$ cat src/rtl/core_pkg.sv
// core_pkg: shared constants for the fetch front end
package core_pkg;
  localparam int XLEN_DEF = 32;
  localparam logic [31:0] NOP_INSTR = 32'h00000013;
  localparam logic [31:0] RESET_PC_DEF = 32'h0;
endpackage

$ cat src/rtl/sync_fifo.sv
// sync_fifo: flushable ring-buffer FIFO with combinational head read
module sync_fifo #(
  parameter int DEPTH = 4,
  parameter int WIDTH = 64,
  localparam int AW = $clog2(DEPTH),
  localparam int CW = $clog2(DEPTH + 1)
) (
  input  logic             clk,
  input  logic             reset,
  input  logic             flush,
  input  logic             push,
  input  logic             pop,
  input  logic [WIDTH-1:0] wdata,
  output logic [WIDTH-1:0] rdata,
  output logic [CW-1:0]    count
);
  logic [WIDTH-1:0] mem [DEPTH];
  logic [AW-1:0] wptr, rptr;
  always_ff @(posedge clk or posedge reset)
    if (reset) begin
      wptr <= '0;
      rptr <= '0;
      count <= '0;
    end else if (flush) begin
      wptr <= '0;
      rptr <= '0;
      count <= '0;
    end else begin
      if (push) wptr <= wptr + AW'(1);
      if (pop) rptr <= rptr + AW'(1);
      count <= count + CW'(push) - CW'(pop);
    end
  always_ff @(posedge clk)
    if (push && !flush) mem[wptr] <= wdata;
  assign rdata = mem[rptr];
endmodule

$ cat src/rtl/instr_prefetch_queue.sv
// instr_prefetch_queue: in-order instruction prefetch buffer with redirect flush
module instr_prefetch_queue
  import core_pkg::*;
#(
  parameter int XLEN = XLEN_DEF,
  parameter int DEPTH = 4,
  parameter int MAX_OUT = 2,
  parameter logic [XLEN-1:0] RESET_PC = XLEN'(RESET_PC_DEF)
) (
  input  logic            clk,
  input  logic            reset,
  output logic            mem_req_valid,
  input  logic            mem_req_ready,
  output logic [XLEN-1:0] mem_req_addr,
  input  logic            mem_rsp_valid,
  input  logic [31:0]     mem_rsp_data,
  input  logic            de_stall,
  input  logic            ex_pc_src,
  input  logic [XLEN-1:0] ex_pc_target,
  output logic            de_valid,
  output logic [31:0]     de_instr,
  output logic [XLEN-1:0] de_pc,
  output logic [XLEN-1:0] de_pc_plus4
);
  localparam int OW = $clog2(MAX_OUT + 1);
  localparam int QW = $clog2(DEPTH + 1);
  logic [XLEN-1:0] fetch_pc, rsp_pc;
  logic [OW-1:0] live_out, drop_cnt;
  logic [QW-1:0] count;
  logic [31+XLEN:0] head;
  logic fire, rsp_ok, push, pop;
  always_comb begin
    mem_req_valid = ~reset & ~ex_pc_src & (int'(count) + int'(live_out) < DEPTH)
                  & (int'(live_out) + int'(drop_cnt) < MAX_OUT);
    fire = mem_req_valid & mem_req_ready;
    rsp_ok = mem_rsp_valid & ((live_out != '0) | (drop_cnt != '0));
    push = rsp_ok & (drop_cnt == '0) & ~ex_pc_src;
    pop = de_valid & ~de_stall & ~ex_pc_src;
  end
  always_ff @(posedge clk or posedge reset)
    if (reset) begin
      fetch_pc <= RESET_PC;
      rsp_pc <= RESET_PC;
      live_out <= '0;
      drop_cnt <= '0;
    end else if (ex_pc_src) begin
      fetch_pc <= ex_pc_target;
      rsp_pc <= ex_pc_target;
      live_out <= '0;
      // every response still in flight, live or already doomed, must now be discarded
      drop_cnt <= drop_cnt + live_out - OW'(rsp_ok);
    end else begin
      if (fire) fetch_pc <= fetch_pc + XLEN'(4);
      if (push) rsp_pc <= rsp_pc + XLEN'(4);
      live_out <= live_out + OW'(fire) - OW'(push);
      drop_cnt <= drop_cnt - OW'(rsp_ok & (drop_cnt != '0));
    end
  sync_fifo #(.DEPTH(DEPTH), .WIDTH(32 + XLEN)) u_fifo (
    .clk(clk),
    .reset(reset),
    .flush(ex_pc_src),
    .push(push),
    .pop(pop),
    .wdata({mem_rsp_data, rsp_pc}),
    .rdata(head),
    .count(count)
  );
  assign mem_req_addr = fetch_pc;
  assign de_valid = count != '0;
  assign de_instr = de_valid ? head[XLEN+31:XLEN] : NOP_INSTR;
  assign de_pc = de_valid ? head[XLEN-1:0] : '0;
  assign de_pc_plus4 = de_valid ? head[XLEN-1:0] + XLEN'(4) : '0;
  a_rsp_outstanding: assert property (@(posedge clk) disable iff (reset)
    mem_rsp_valid |-> (live_out != '0 || drop_cnt != '0));
endmodule

$ cat config.mk
export PLATFORM = asap7
export DESIGN_NAME = instr_prefetch_queue
export DESIGN_NICKNAME = d
export VERILOG_FILES = /design/src/rtl/core_pkg.sv /design/src/rtl/sync_fifo.sv /design/src/rtl/instr_prefetch_queue.sv
export SDC_FILE = /design/constraint.sdc
export NUM_CORES = 1
export LEC_CHECK = 0
export BUFFER_PORTS_ARGS = -buffer_cell BUFx2_ASAP7_75t_R
export CORE_ASPECT_RATIO = 1.2
export CORE_UTILIZATION = 50
export CORNER = BC
export DETAILED_ROUTE_END_ITERATION = 8
export PLACE_DENSITY = 0.81
export SKIP_LAST_GASP = 1
export SYNTH_ARGS = -nofsm -noshare
export SYNTH_HDL_FRONTEND = slang
export SYNTH_SLANG_ARGS = --single-unit
$ cat constraint.sdc
# times in ps, capacitances in fF
create_clock -name clk -period 415 [get_ports clk]
set_clock_uncertainty 20 [all_clocks]
set_input_delay 20.75 -clock clk [delete_from_list [all_inputs] [get_ports clk]]
set_output_delay 20.75 -clock clk [all_outputs]
set_load 2 [all_outputs]
# --- Yosys cells after proc, flatten, opt, wreduce, memory -nomap -nowiden ---
# Memories as Yosys holds them, arrays and structs flattened.
# Index checks and enable logic that the tools add are counted.
classes:
  n_lt_le_gt_ge: 2
  reduce_logical: 9
  n_addsub: 14
  n_bitwise: 14
  muxes: 16
ops:
  columns: ["op", "n"]
  rows:
  - ["32-bit 2-to-1 mux", 7]
  - ["32-bit by 3-bit adder with 32-bit output, second input constant", 3]
  - ["2-bit 2-to-1 mux", 6]
  - ["1-bit bitwise AND", 10]
  - ["2-bit nonzero test", 5]
  - ["2-bit by 1-bit subtractor with 2-bit output", 3]
  - ["2-bit by 1-bit adder with 2-bit output, second input constant", 2]
  - ["3-bit by 2-bit adder with 4-bit output", 1]
  - ["4-bit by 3-bit < comparator with 1-bit output, second input constant", 1]
  - ["2-bit by 2-bit adder with 3-bit output", 1]
  - ["3-bit by 1-bit adder with 3-bit output", 1]
  - ["3-bit by 2-bit < comparator with 1-bit output, second input constant", 1]
  - ["3-bit 2-to-1 mux", 1]
  - ["1-bit inverter", 3]
  - ["3-bit nonzero test", 1]
  - ["3-bit by 1-bit subtractor with 3-bit output", 1]
  - ["2-bit by 1-bit adder with 2-bit output", 1]
  - ["2-bit adder", 1]
  - ["2-bit zero test", 1]
  - ["1-bit 2-to-1 mux", 2]
  - ["1-bit logical AND", 1]
  - ["1-bit zero test", 1]
  - ["1-bit OR", 1]
word_totals:
  elab_cells: 63
  output_inout_bits: 130
  in_bits: 70
  register_bits: 75
  n_memories: 1
  mem_bits_rw: 256
mem_list:
  columns: ["name", "depth", "word_bits", "read_ports", "rd_ports_with_merged_regs", "wr", "line_no", "rtl"]
  rows:
  - ["u_fifo.mem", 4, 64, 1, 0, 1, "sync_fifo.sv:17", "logic [WIDTH-1:0] mem [DEPTH];"]

# --- Longest topological paths before layout ---
# Gate-level depths: netlist of run 1.
depth:
  ltp_word: 8
  ltp_mapped: 10
  mapped_depth_nobuf: 10

# --- By module ---
# From an unflattened synthesis of run 1, not the netlist that was laid out.
hier_totals:
  cells_unflattened: 2217
  area_unflattened_um2: 274.366
modules_own_cells:
  columns: ["module", "cells_per_inst", "n_inst", "area_each_um2"]
  rows:
  - ["sync_fifo", 1569, 1, 195.182]
  - ["instr_prefetch_queue", 648, 1, 79.184]

# --- Least setup slack after synthesis of run 1 ---
# No wires, ideal clock.
synth_path:
  kind: "in2reg"
  startpoint: "input port reset"
  endpoint: "register live_out[0]"
  t_required_ps: 380.4
  stages: 7
  setup_ps: 14.6
  path_slack_ps: 46.1
  t_arrival_ps: 334.3
  path_cell_list: "INVx1 AND4x1 AND3x1 BUFx2 BUFx2 XNOR2x2 AND2x2"
synth_between:
  elab_chain_cells: 8
synth_lines:
  columns: ["element", "line_no", "rtl"]
  rows:
  - ["from (decl)", "instr_prefetch_queue.sv:11", "input logic reset,"]
  - ["1-bit inverter", "instr_prefetch_queue.sv:33", "mem_req_valid = ~reset & ~ex_pc_src & (int'(count) + int'(live_out) < DEPTH)"]
  - ["1-bit bitwise AND (2 in series)", "instr_prefetch_queue.sv:33", null]
  - ["1-bit bitwise AND", "instr_prefetch_queue.sv:34", "& (int'(live_out) + int'(drop_cnt) < MAX_OUT);"]
  - ["1-bit bitwise AND", "instr_prefetch_queue.sv:35", "fire = mem_req_valid & mem_req_ready;"]
  - ["2-bit by 1-bit adder with 2-bit output", "instr_prefetch_queue.sv:55", "live_out <= live_out + OW'(fire) - OW'(push);"]
  - ["2-bit by 1-bit subtractor with 2-bit output", "instr_prefetch_queue.sv:55", null]
  - ["2-bit 2-to-1 mux", "instr_prefetch_queue.sv:46", "end else if (ex_pc_src) begin"]
  - ["to (signal assigned)", "instr_prefetch_queue.sv:55", null]
  - ["to (decl)", "instr_prefetch_queue.sv:28", "logic [OW-1:0] live_out, drop_cnt;"]
# No other way between the ends.
# A chain may end at the register's enable or synchronous reset.

# --- Final worst setup path of run 1 ---
layout_path:
  startpoint: "register u_fifo.rptr[0]"
  endpoint: "output port de_pc_plus4[30]"
layout_between:
  elab_chain_cells: 3
layout_lines:
  columns: ["element", "line_no", "rtl"]
  rows:
  - ["from (decl)", "sync_fifo.sv:18", "logic [AW-1:0] wptr, rptr;"]
  - ["from (signal assigned)", "sync_fifo.sv:30", "if (pop) rptr <= rptr + AW'(1);"]
  - ["memory read 4 x 64 bit", null, null]
  - ["32-bit by 3-bit adder with 32-bit output", "instr_prefetch_queue.sv:72", "assign de_pc_plus4 = de_valid ? head[XLEN-1:0] + XLEN'(4) : '0;"]
  - ["32-bit 2-to-1 mux", "instr_prefetch_queue.sv:72", null]
  - ["to (decl)", "instr_prefetch_queue.sv:23", "output logic [XLEN-1:0] de_pc_plus4"]
# No other way between the ends.

==> results of run 1 <==
worst min-delay path by stage:
| stage | from | endpoint | slack [ps] |
|---|---|---|---|
| 5_1_grt | ex_pc_target[10] | mem_req_addr[10] | 3 |
| 6_report | reset | mem_req_addr[26] | 1 |
| 2_1_floorplan | ex_pc_target[26] | rsp_pc[26] | 1 |
| 3_3_place_gp | u_fifo.mem[0][15] | u_fifo.mem[0][15] | 15 |
| 4_1_cts | reset | mem_req_addr[26] | 0.6 |
| 3_5_place_dp | u_fifo.mem[0][10] | u_fifo.mem[0][10] | 15 |
worst max-delay path: stages (launching register included):
cell and delay [ps]:
DFFASRHQNx1_ASAP7_75t_R 68, BUFx16f_ASAP7_75t_R 30, NAND2x1_ASAP7_75t_R 22, OA211x2_ASAP7_75t_R 23, OA222x2_ASAP7_75t_R 33, NAND3x1_ASAP7_75t_R 9, OR5x1_ASAP7_75t_R 44, OR2x2_ASAP7_75t_R 24
AND3x1_ASAP7_75t_R 12, BUFx2_ASAP7_75t_R 16
where the power goes:
part           internal (µW)  total (µW)  switching, µW
combinational           1350        2540           1190
clock                    457         870            413
sequential              1520        1720            197
total                   3330        5130           1800
layout make-up:
| class | count | area (µm²) |
|---|---|---|
| clock buffers | 29 | 6.911 |
| clock inverters | 1 | 0.3208 |
| fillers | 2262 | 192.0 |
| inverters | 151 | 6.692 |
| multi-input cells | 1294 | 132.8 |
| flip-flops and latches | 329 | 102.3 |
| well taps | 180 | 5.249 |
| tie cells | 73 | 3.193 |
| repair buffers | 630 | 47.78 |
| repair inverters | 1 | 0.05832 |
cell usage in the layout (no fill, tap or decap), types with 6 or more instances in the layout:
master                   count
AND2x2_ASAP7_75t_R         268
AND3x1_ASAP7_75t_R          41
AND4x1_ASAP7_75t_R           7
AO211x2_ASAP7_75t_R         34
AO21x1_ASAP7_75t_R         219
AO221x1_ASAP7_75t_R          6
AO22x1_ASAP7_75t_R           8
AO32x1_ASAP7_75t_R          13
AOI211x1_ASAP7_75t_R         6
AOI21x1_ASAP7_75t_R        102
AOI22x1_ASAP7_75t_R          6
BUFx16f_ASAP7_75t_R         17
BUFx2_ASAP7_75t_R          586
BUFx3_ASAP7_75t_R           32
BUFx6f_ASAP7_75t_R          10
DFFASRHQNx1_ASAP7_75t_R     73
DFFHQNx1_ASAP7_75t_R       256
INVx1_ASAP7_75t_R          147
NAND2x1_ASAP7_75t_R        157
NAND2x2_ASAP7_75t_R          7
NOR2x1_ASAP7_75t_R          75
OA211x2_ASAP7_75t_R         97
OA21x2_ASAP7_75t_R          76
OAI21x1_ASAP7_75t_R         16
OR2x2_ASAP7_75t_R           29
OR3x1_ASAP7_75t_R           35
OR4x1_ASAP7_75t_R           22
OR5x1_ASAP7_75t_R            9
TIEHIx1_ASAP7_75t_R         73
XNOR2x2_ASAP7_75t_R         25
XOR2x2_ASAP7_75t_R          17
registers in the layout, summed over array words and instances, names as in the netlist:
register	cells
u_fifo.rptr	2
u_fifo.mem	256
mem_req_addr	31
drop_cnt	2
live_out	2
u_fifo.count	3
rsp_pc	31
u_fifo.wptr	2
cell families after synthesis:
group / Yosys count / share of synthesized area
other: 1 / 0.0001729
adders and majority gates: 1 / 0.0008070
DFF: 329 / 0.4045
buffers and inverters: 312 / 0.07286
and+or+nand+nor: 662 / 0.2328
AOI/OAI and AO/OA: 589 / 0.2623
xor gates and xnor gates: 42 / 0.02663
routing by layer:
metal / share of wire / vias to the layer above / GRT usage
M7: 0 / - / 0
M6: 0 / 0 / 0
M5: 0.021 / 0 / 0.01566
M4: 0.11 / 113 / 0.02338
M3: 0.52 / 1304 / 0.2491
M2: 0.35 / 10750 / 0.2614
M1: - / 7524 / -
metrics by stage:
step	setup TNS [ps]	setup slack, ps
after CTS	0	0.7038
after floorplan	0	46.10
final	-3.650	-3.326
after global routing	-5.206	-1.851
after global placement	0	65.14
after detailed placement	0	62.26
repair_timing:
action                                  in CTS  in global routing
endpoints found under the setup margin      10                 12
endpoints found under the hold margin      224                  0
gates cloned                                 0                  3
hold buffers                               385                  0
pin swaps                                    0                 13
gates resized for setup                      6                 24
setup buffers                                0                 11
==> flow_results.org, run 1 <==
** Status
- The run finished, with violations left.
- The final reports fail on setup timing.

** Route
- DRC :: 0
- The routed layout has 19690 vias.
- Dividing the detail-routed via count by the number of cells gives 7.326.
- Average wire per standard cell :: 2.188 µm
- Before antenna repair, the detailed router went through 4 iterations.
- The routed design has 5.880 mm of wire.
- Routed M2 length :: 2.064 mm
- WL M4 :: 651 µm
- For this block, the initial DRC count from the detailed router was 451.
- Detailed routing placed a total of 3.041 mm of wire on M3.
- DRT antenna net count :: 0

** Synthesis
- Sequential fraction of the synthesis area :: 0.4045
- Top-count cell post-synth :: AND2x2_ASAP7_75t_R
- Most common flop cell mapped by yosys :: DFFHQNx1_ASAP7_75t_R
- The number of different library cells used by synthesis comes to 35.
- The synthesized design spends more area on one cell type than any other, namely DFFHQNx1_ASAP7_75t_R.
- Summing every instance area after synthesis gives 252.9 µm².
- Cell types with the largest area share after synthesis :: DFFHQNx1_ASAP7_75t_R (30%), DFFASRHQNx1_ASAP7_75t_R (11%), AND2x2_ASAP7_75t_R (9.3%)
- In the synthesized netlist the async set-or-reset flop fraction comes to 0.2219.
- Synthesis handed over a netlist of 1936 instances.
- The commonest cells after synthesis are AND2x2_ASAP7_75t_R (269), DFFHQNx1_ASAP7_75t_R (256), AO21x1_ASAP7_75t_R (219), NAND2x1_ASAP7_75t_R (164), BUFx2_ASAP7_75t_R (157).
- Average size of a mapped cell :: 0.1307 µm²
- In this run, synthesis produced a sequential element count of 329.
- The share of synthesized area in the top cell type comes to 0.2951.
- Yosys Warn Count :: 1

** GRT
- The number of global-route vias before repair was 18140.
- After global routing the overflow that remains totals 0.
- GRT Resource Usage Total :: 0.1139
- Global-route wire length before repair :: 9.094 mm
- Entering global routing, the biggest net connects 101 pins.

** Place
- Detailed placement finished with a half-perimeter wire length of 3.718 mm.
- During placement, the flow inserted port buffers numbering 199.
- Final RePlAce weighted congestion :: 0.5675
- Placed Cells incl. Taps :: 2259
- Total cell area at the placement stage :: 267.6 µm²

** Final layout
- Syn-to-layout area delta :: 20.72%
- At the end of the flow the core is filled with cells to 0.6140.
- For this run, the post-layout net count is 2569.
- Final Non-Filler Cells :: 2688
- Design Area, Final :: 305.3 µm²
- In the final layout, the share of cells above drive strength 1 is 0.4912.
- The repair_antennas step left the layout with diodes totalling 0.

** Floorplanning
- Placeable core region :: 497.3 µm²
- 200 I/O pins were placed.
- For this configuration, the core starts out at a cell density of 0.5086.
- The floorplan step set the die height to 26.64 µm.
- Die footprint :: 600.2 µm²
- Die Wd :: 22.53 µm
- Row generation in the floorplan step produced 90 rows.

** Clock tree
- CTS H-tree lvls :: 1
- Clock-pin slew on the worst setup and hold paths :: 15 ps
- Worst-Skew Late Latency :: 67 ps
- The number of clock buffers added by TritonCTS is 18.
- Clock net sink count :: 329
- TritonCTS built the clock tree.
- The longest clock path from root to sink contains 3 buffers.
- Clock Root Buffer :: BUFx8_ASAP7_75t_R

** Timing
- In this run the tightest slew margin relative to its limit is 0.4601.
- The routed design could run at a clock period as short as 418.3 ps.
- Final setup slack of the worst path :: -3.326 ps
- Setup repair after global routing could not meet its margin everywhere.
- Total count of max-transition violations in the final report :: 0
- Transition at the pin with the smallest max-transition slack :: 172.8 ps
- Of the available clock period, the critical path in the final layout requires 1.008.
- Number of hold violations in the final report :: 0
- Upper clock frequency limit :: 2.390 GHz
- Setup violations remaining at the end of the flow were counted as 2.
- Final hold analysis gives a worst-case slack of 1.160 ps.

** Critical path
- The most critical setup path has its startpoint at u_fifo.rptr[0].
- Critical Path End Type :: primary output
- Of all nets on the critical path, the largest fanout is 50.
- Measured in cells, the most critical reg-to-reg path has a length of 8.
- Reg-to-reg critical path startpoint :: rsp_pc[3]
- Setup slack on the worst reg-to-reg path comes out at 61 ps.
- Worst EP required :: 374 ps
- STA puts the critical path data arrival time at 378 ps.
- In this run the critical register-to-register path is captured at rsp_pc[30].
- The critical path is of the reg2out type.
- CP endpoint :: de_pc_plus4[30]
- The worst setup path is launched from a flop.

** Pwr
- The design draws 5132 µW.
- Leakage power summed over all cells :: 0.1984 µW
- In this run the power density over the cells is 16810 nW/µm².
- VDD sags by at most 8.778 mV.

** Run
- Across the run, the number of max-cap violations was 0.

** Hold path
- Worst hold path class :: in2async
Power figures use the tool's default switching activity.
==> inputs of run 2 (changes only) <==
- CTS_BUF_LIST: default -> BUFx4_ASAP7_75t_R
- GPL_TIMING_DRIVEN: default -> 0
- REMOVE_ABC_BUFFERS: default -> 1
==> flow_results.org, run 2 (synthesis gave the netlist of run 1 again) <==
** Timing
- Final Hold Slack :: 6.462 ps (+5.302 ps)
- The worst-case headroom to the max-slew limit is 0.3113 (-0.1488).
- Fin crit period :: 434.5 ps (+16.20 ps)
- Setup repair after global routing could not meet its margin everywhere.
- Transition at the pin with the smallest max-transition slack :: 220.4 ps (+47.61 ps)
- Number of failing setup endpoints in the final timing report :: 17 (+15)
- The maximum operating frequency came to 2.301 GHz (-3.7%).
- Final setup slack of the worst path :: -19.52 ps (-16.20 ps)
- The number of slew-limit violations in the final report came to 0 (unchanged).
- Final worst-path cycle share :: 1.047 (+0.03903)
- Number of hold violations in the final report :: 0 (unchanged)

** Status
- Failing checks :: setup timing
- Result of the run :: finished with violations

** Route
- Initial drt markers :: 393 (-13%)
- DRC :: 0 (unchanged)
- The detail-routed net length per standard cell was 2.229 µm (+1.9%).
- Vias per cell :: 7.154 (-2.3%)
- The wire length the detailed router placed on M2 came to 2.184 mm (+5.8%).
- Detailed-routed wire length on M3 :: 3.381 mm (+11%)
- The aggregate routed wire length was 6.396 mm (+8.8%).
- Via count :: 20530 (+4.3%)
- The post-route antenna net violation count is 0 (unchanged).
- The wire length on M4 is 618 µm (-5.1%).
- The detailed-router iteration count before antenna repair is 7 (+3).

** Hold path
- In this run the worst hold path is classified as in2reg.

** Floorplanning
- Die footprint :: 600.2 µm² (unchanged)
- Placeable core region :: 497.3 µm² (unchanged)
- Initial Util :: 0.5086 (unchanged)
- The number of cell rows came to 90 (unchanged).
- Height of the die :: 26.64 µm (unchanged)
- Die Wd :: 22.53 µm (unchanged)
- The I/O pin total came to 200 (unchanged).

** Place
- Number of port buffers :: 199 (unchanged)
- The cell area after placement is 273.3 µm² (+2.2%).
- The placer's final routability congestion estimate was 0.5400 (-4.8%).
- Hpwl dp :: 3.811 mm (+2.5%)

** Run
- The number of maximum-capacitance constraint violations was 0 (unchanged).

** Critical path
- The data required time of the worst path is 374 ps (about the same).
- Critical Path End Type :: primary output
- In this design, the critical path's most frequently occurring cell is BUFx12f_ASAP7_75t_R.
- Highest cell delay on the worst timing path :: 47 ps (-20 ps)
- The signal arrival time at the worst endpoint is 394 ps (+16 ps).
- Startpoint types :: flop
- Grouping stages by cell kind, the critical path spends the most delay in buffers and inverters.
- Cell Chain, Critical Path :: BUFx10, BUFx16f, BUFx12f, INVx13, BUFx12f, BUFx12f, AOI211x1, OA222x2, AND4x2, BUFx6f, AND4x1, XOR2x2, AND2x2, BUFx3
- Crit Path Category :: reg2out
- The buffer and inverter count on the worst path is 8 (+6).
- Slowest cell on crit path :: DFFASRHQNx1_ASAP7_75t_R
- The maximum fanout along the worst path is 6 (-88%).

** Clock tree
- TritonCTS built the clock tree.
- The number of clock sinks was 329 (unchanged).
- Worst-Skew Late Latency :: 78 ps (+11 ps)
- The clock-pin slew on the worst setup and hold paths is 14 ps (about the same).
- The number of buffers on the longest clock path is 3 (unchanged).
- The TritonCTS buffer count is 56 (+38).
- Clock Root Buffer :: BUFx4_ASAP7_75t_R
- CTS H-tree lvls :: 2 (+1)

** Final layout
- Largest reg by FF count :: u_fifo.mem
- Syn-to-layout area delta :: 28.51%
- Most common cell after layout, fill and taps aside :: BUFx2_ASAP7_75t_R
- Fraction of layout cells with a size suffix above 1 :: 0.5260 (+0.03479)
- The flip-flop count of the largest register after layout is 256 (unchanged).
- Final Net Count :: 2725 (+6.1%)
- The post-layout instance area was 325.1 µm² (+6.5%).
- Diode count :: 0 (unchanged)
- In the layout the commonest cells are BUFx2_ASAP7_75t_R (638), AND2x2_ASAP7_75t_R (267), DFFHQNx1_ASAP7_75t_R (256).

** GRT
- Global-route congestion overflow total :: 0 (unchanged)
- The maximum number of pins on one net before global-route repair came to 65 (-36%).
- Global-route wire length before repair :: 9.780 mm (+7.5%)
- GRT Resource Usage Total :: 0.1252 (+0.01133)
- Vias in the first global route :: 19400 (+7.0%)

** Pwr
- The maximum VDD drop is 6.152 mV (-30%).
- The total leakage power was 0.2207 µW (+11%).
- Total power per unit cell area :: 16800 nW/µm² (about the same)
## run 2: cell count changes in the layout (fill, tap and decap cells not counted), sizes merged
cell     delta
BUF       +163
INV        +19
AND4        +1
CKINVDC     -1
## run 2: final timing paths
| path | start | end | slack [ps] | cells after the start |
|---|---|---|---|---|
| min in group asynchronous | reset | mem_req_addr[31] | 15 | 8 |
| min reg2reg | u_fifo.mem[0][18] | u_fifo.mem[0][18] | 15 | 1 |
| max | u_fifo.rptr[0] | de_pc_plus4[18] | -20 | 14 |
| max in group asynchronous | reset | mem_req_addr[3] | 271 | 10 |
| min | ex_pc_target[1] | mem_req_addr[1] | 6 | 8 |
| max reg2reg | u_fifo.count[0] | u_fifo.count[2] | 16 | 12 |
## run 2: repair_timing
item | in CTS | in global routing
setup buffers | 37 | 8
hold buffers | 459 | 0
cloned | 12 | 1
setup endpoints to repair | 130 | 44
hold endpoints to repair | 272 | 0
pin swaps | 28 | 13
resized for setup | 70 | 32
## run 2: cell type report
cell class / count / area [µm²]
repair buffers: 747 / 64.50
tie cells: 73 / 3.193
clock buffers: 75 / 7.655
flip-flops and latches: 329 / 102.3
fillers: 2308 / 172.2
well taps: 180 / 5.249
inverters: 151 / 7.028
multi-input cells: 1295 / 134.0
repair inverters: 1 / 0.1166
clock inverters: 19 / 1.050
## run 2: worst register-to-register path: stages, from the launching register on
cell and delay [ps]:
DFFASRHQNx1_ASAP7_75t_R 55, AND3x4_ASAP7_75t_R 38, INVx3_ASAP7_75t_R 41, BUFx16f_ASAP7_75t_R 24, BUFx16f_ASAP7_75t_R 29, AND2x2_ASAP7_75t_R 49
NAND2x1_ASAP7_75t_R 6, OA21x2_ASAP7_75t_R 15, OR3x1_ASAP7_75t_R 24, FAx1_ASAP7_75t_R 21, XOR2x2_ASAP7_75t_R 30, XNOR2x2_ASAP7_75t_R 20
AND2x2_ASAP7_75t_R 14
## run 2: metal layers
layer	global-route usage	share of wire
M7	0	0
M3	0.2822	0.53
M6	0	0
M2	0.2641	0.34
M5	0.02843	0.033
M4	0.02887	0.097
## run 2: stage by stage
stage               TNS (ps)  utilization  total power (µW)  setup slack (ps)  cells
floorplan             -47621            -              3643            -717.9   1847
global placement     -129841       0.5309              3890             -1014   2226
detailed placement    -18922       0.5496              4186            -128.2   2259
CTS                   -149.3       0.6493              5385            -17.43   2861
global route          -466.5       0.6537              5624            -33.03   2870
finish                -199.9       0.6537              5461            -19.52   2870
## run 2: power breakdown
part / internal (µW) / switching (µW) / total (µW) / leakage (µW)
combinational: 1560 / 1290 / 2850 / 0.169
sequential: 1520 / 194 / 1720 / 0.0454
clock: 439 / 452 / 891 / 0.00626
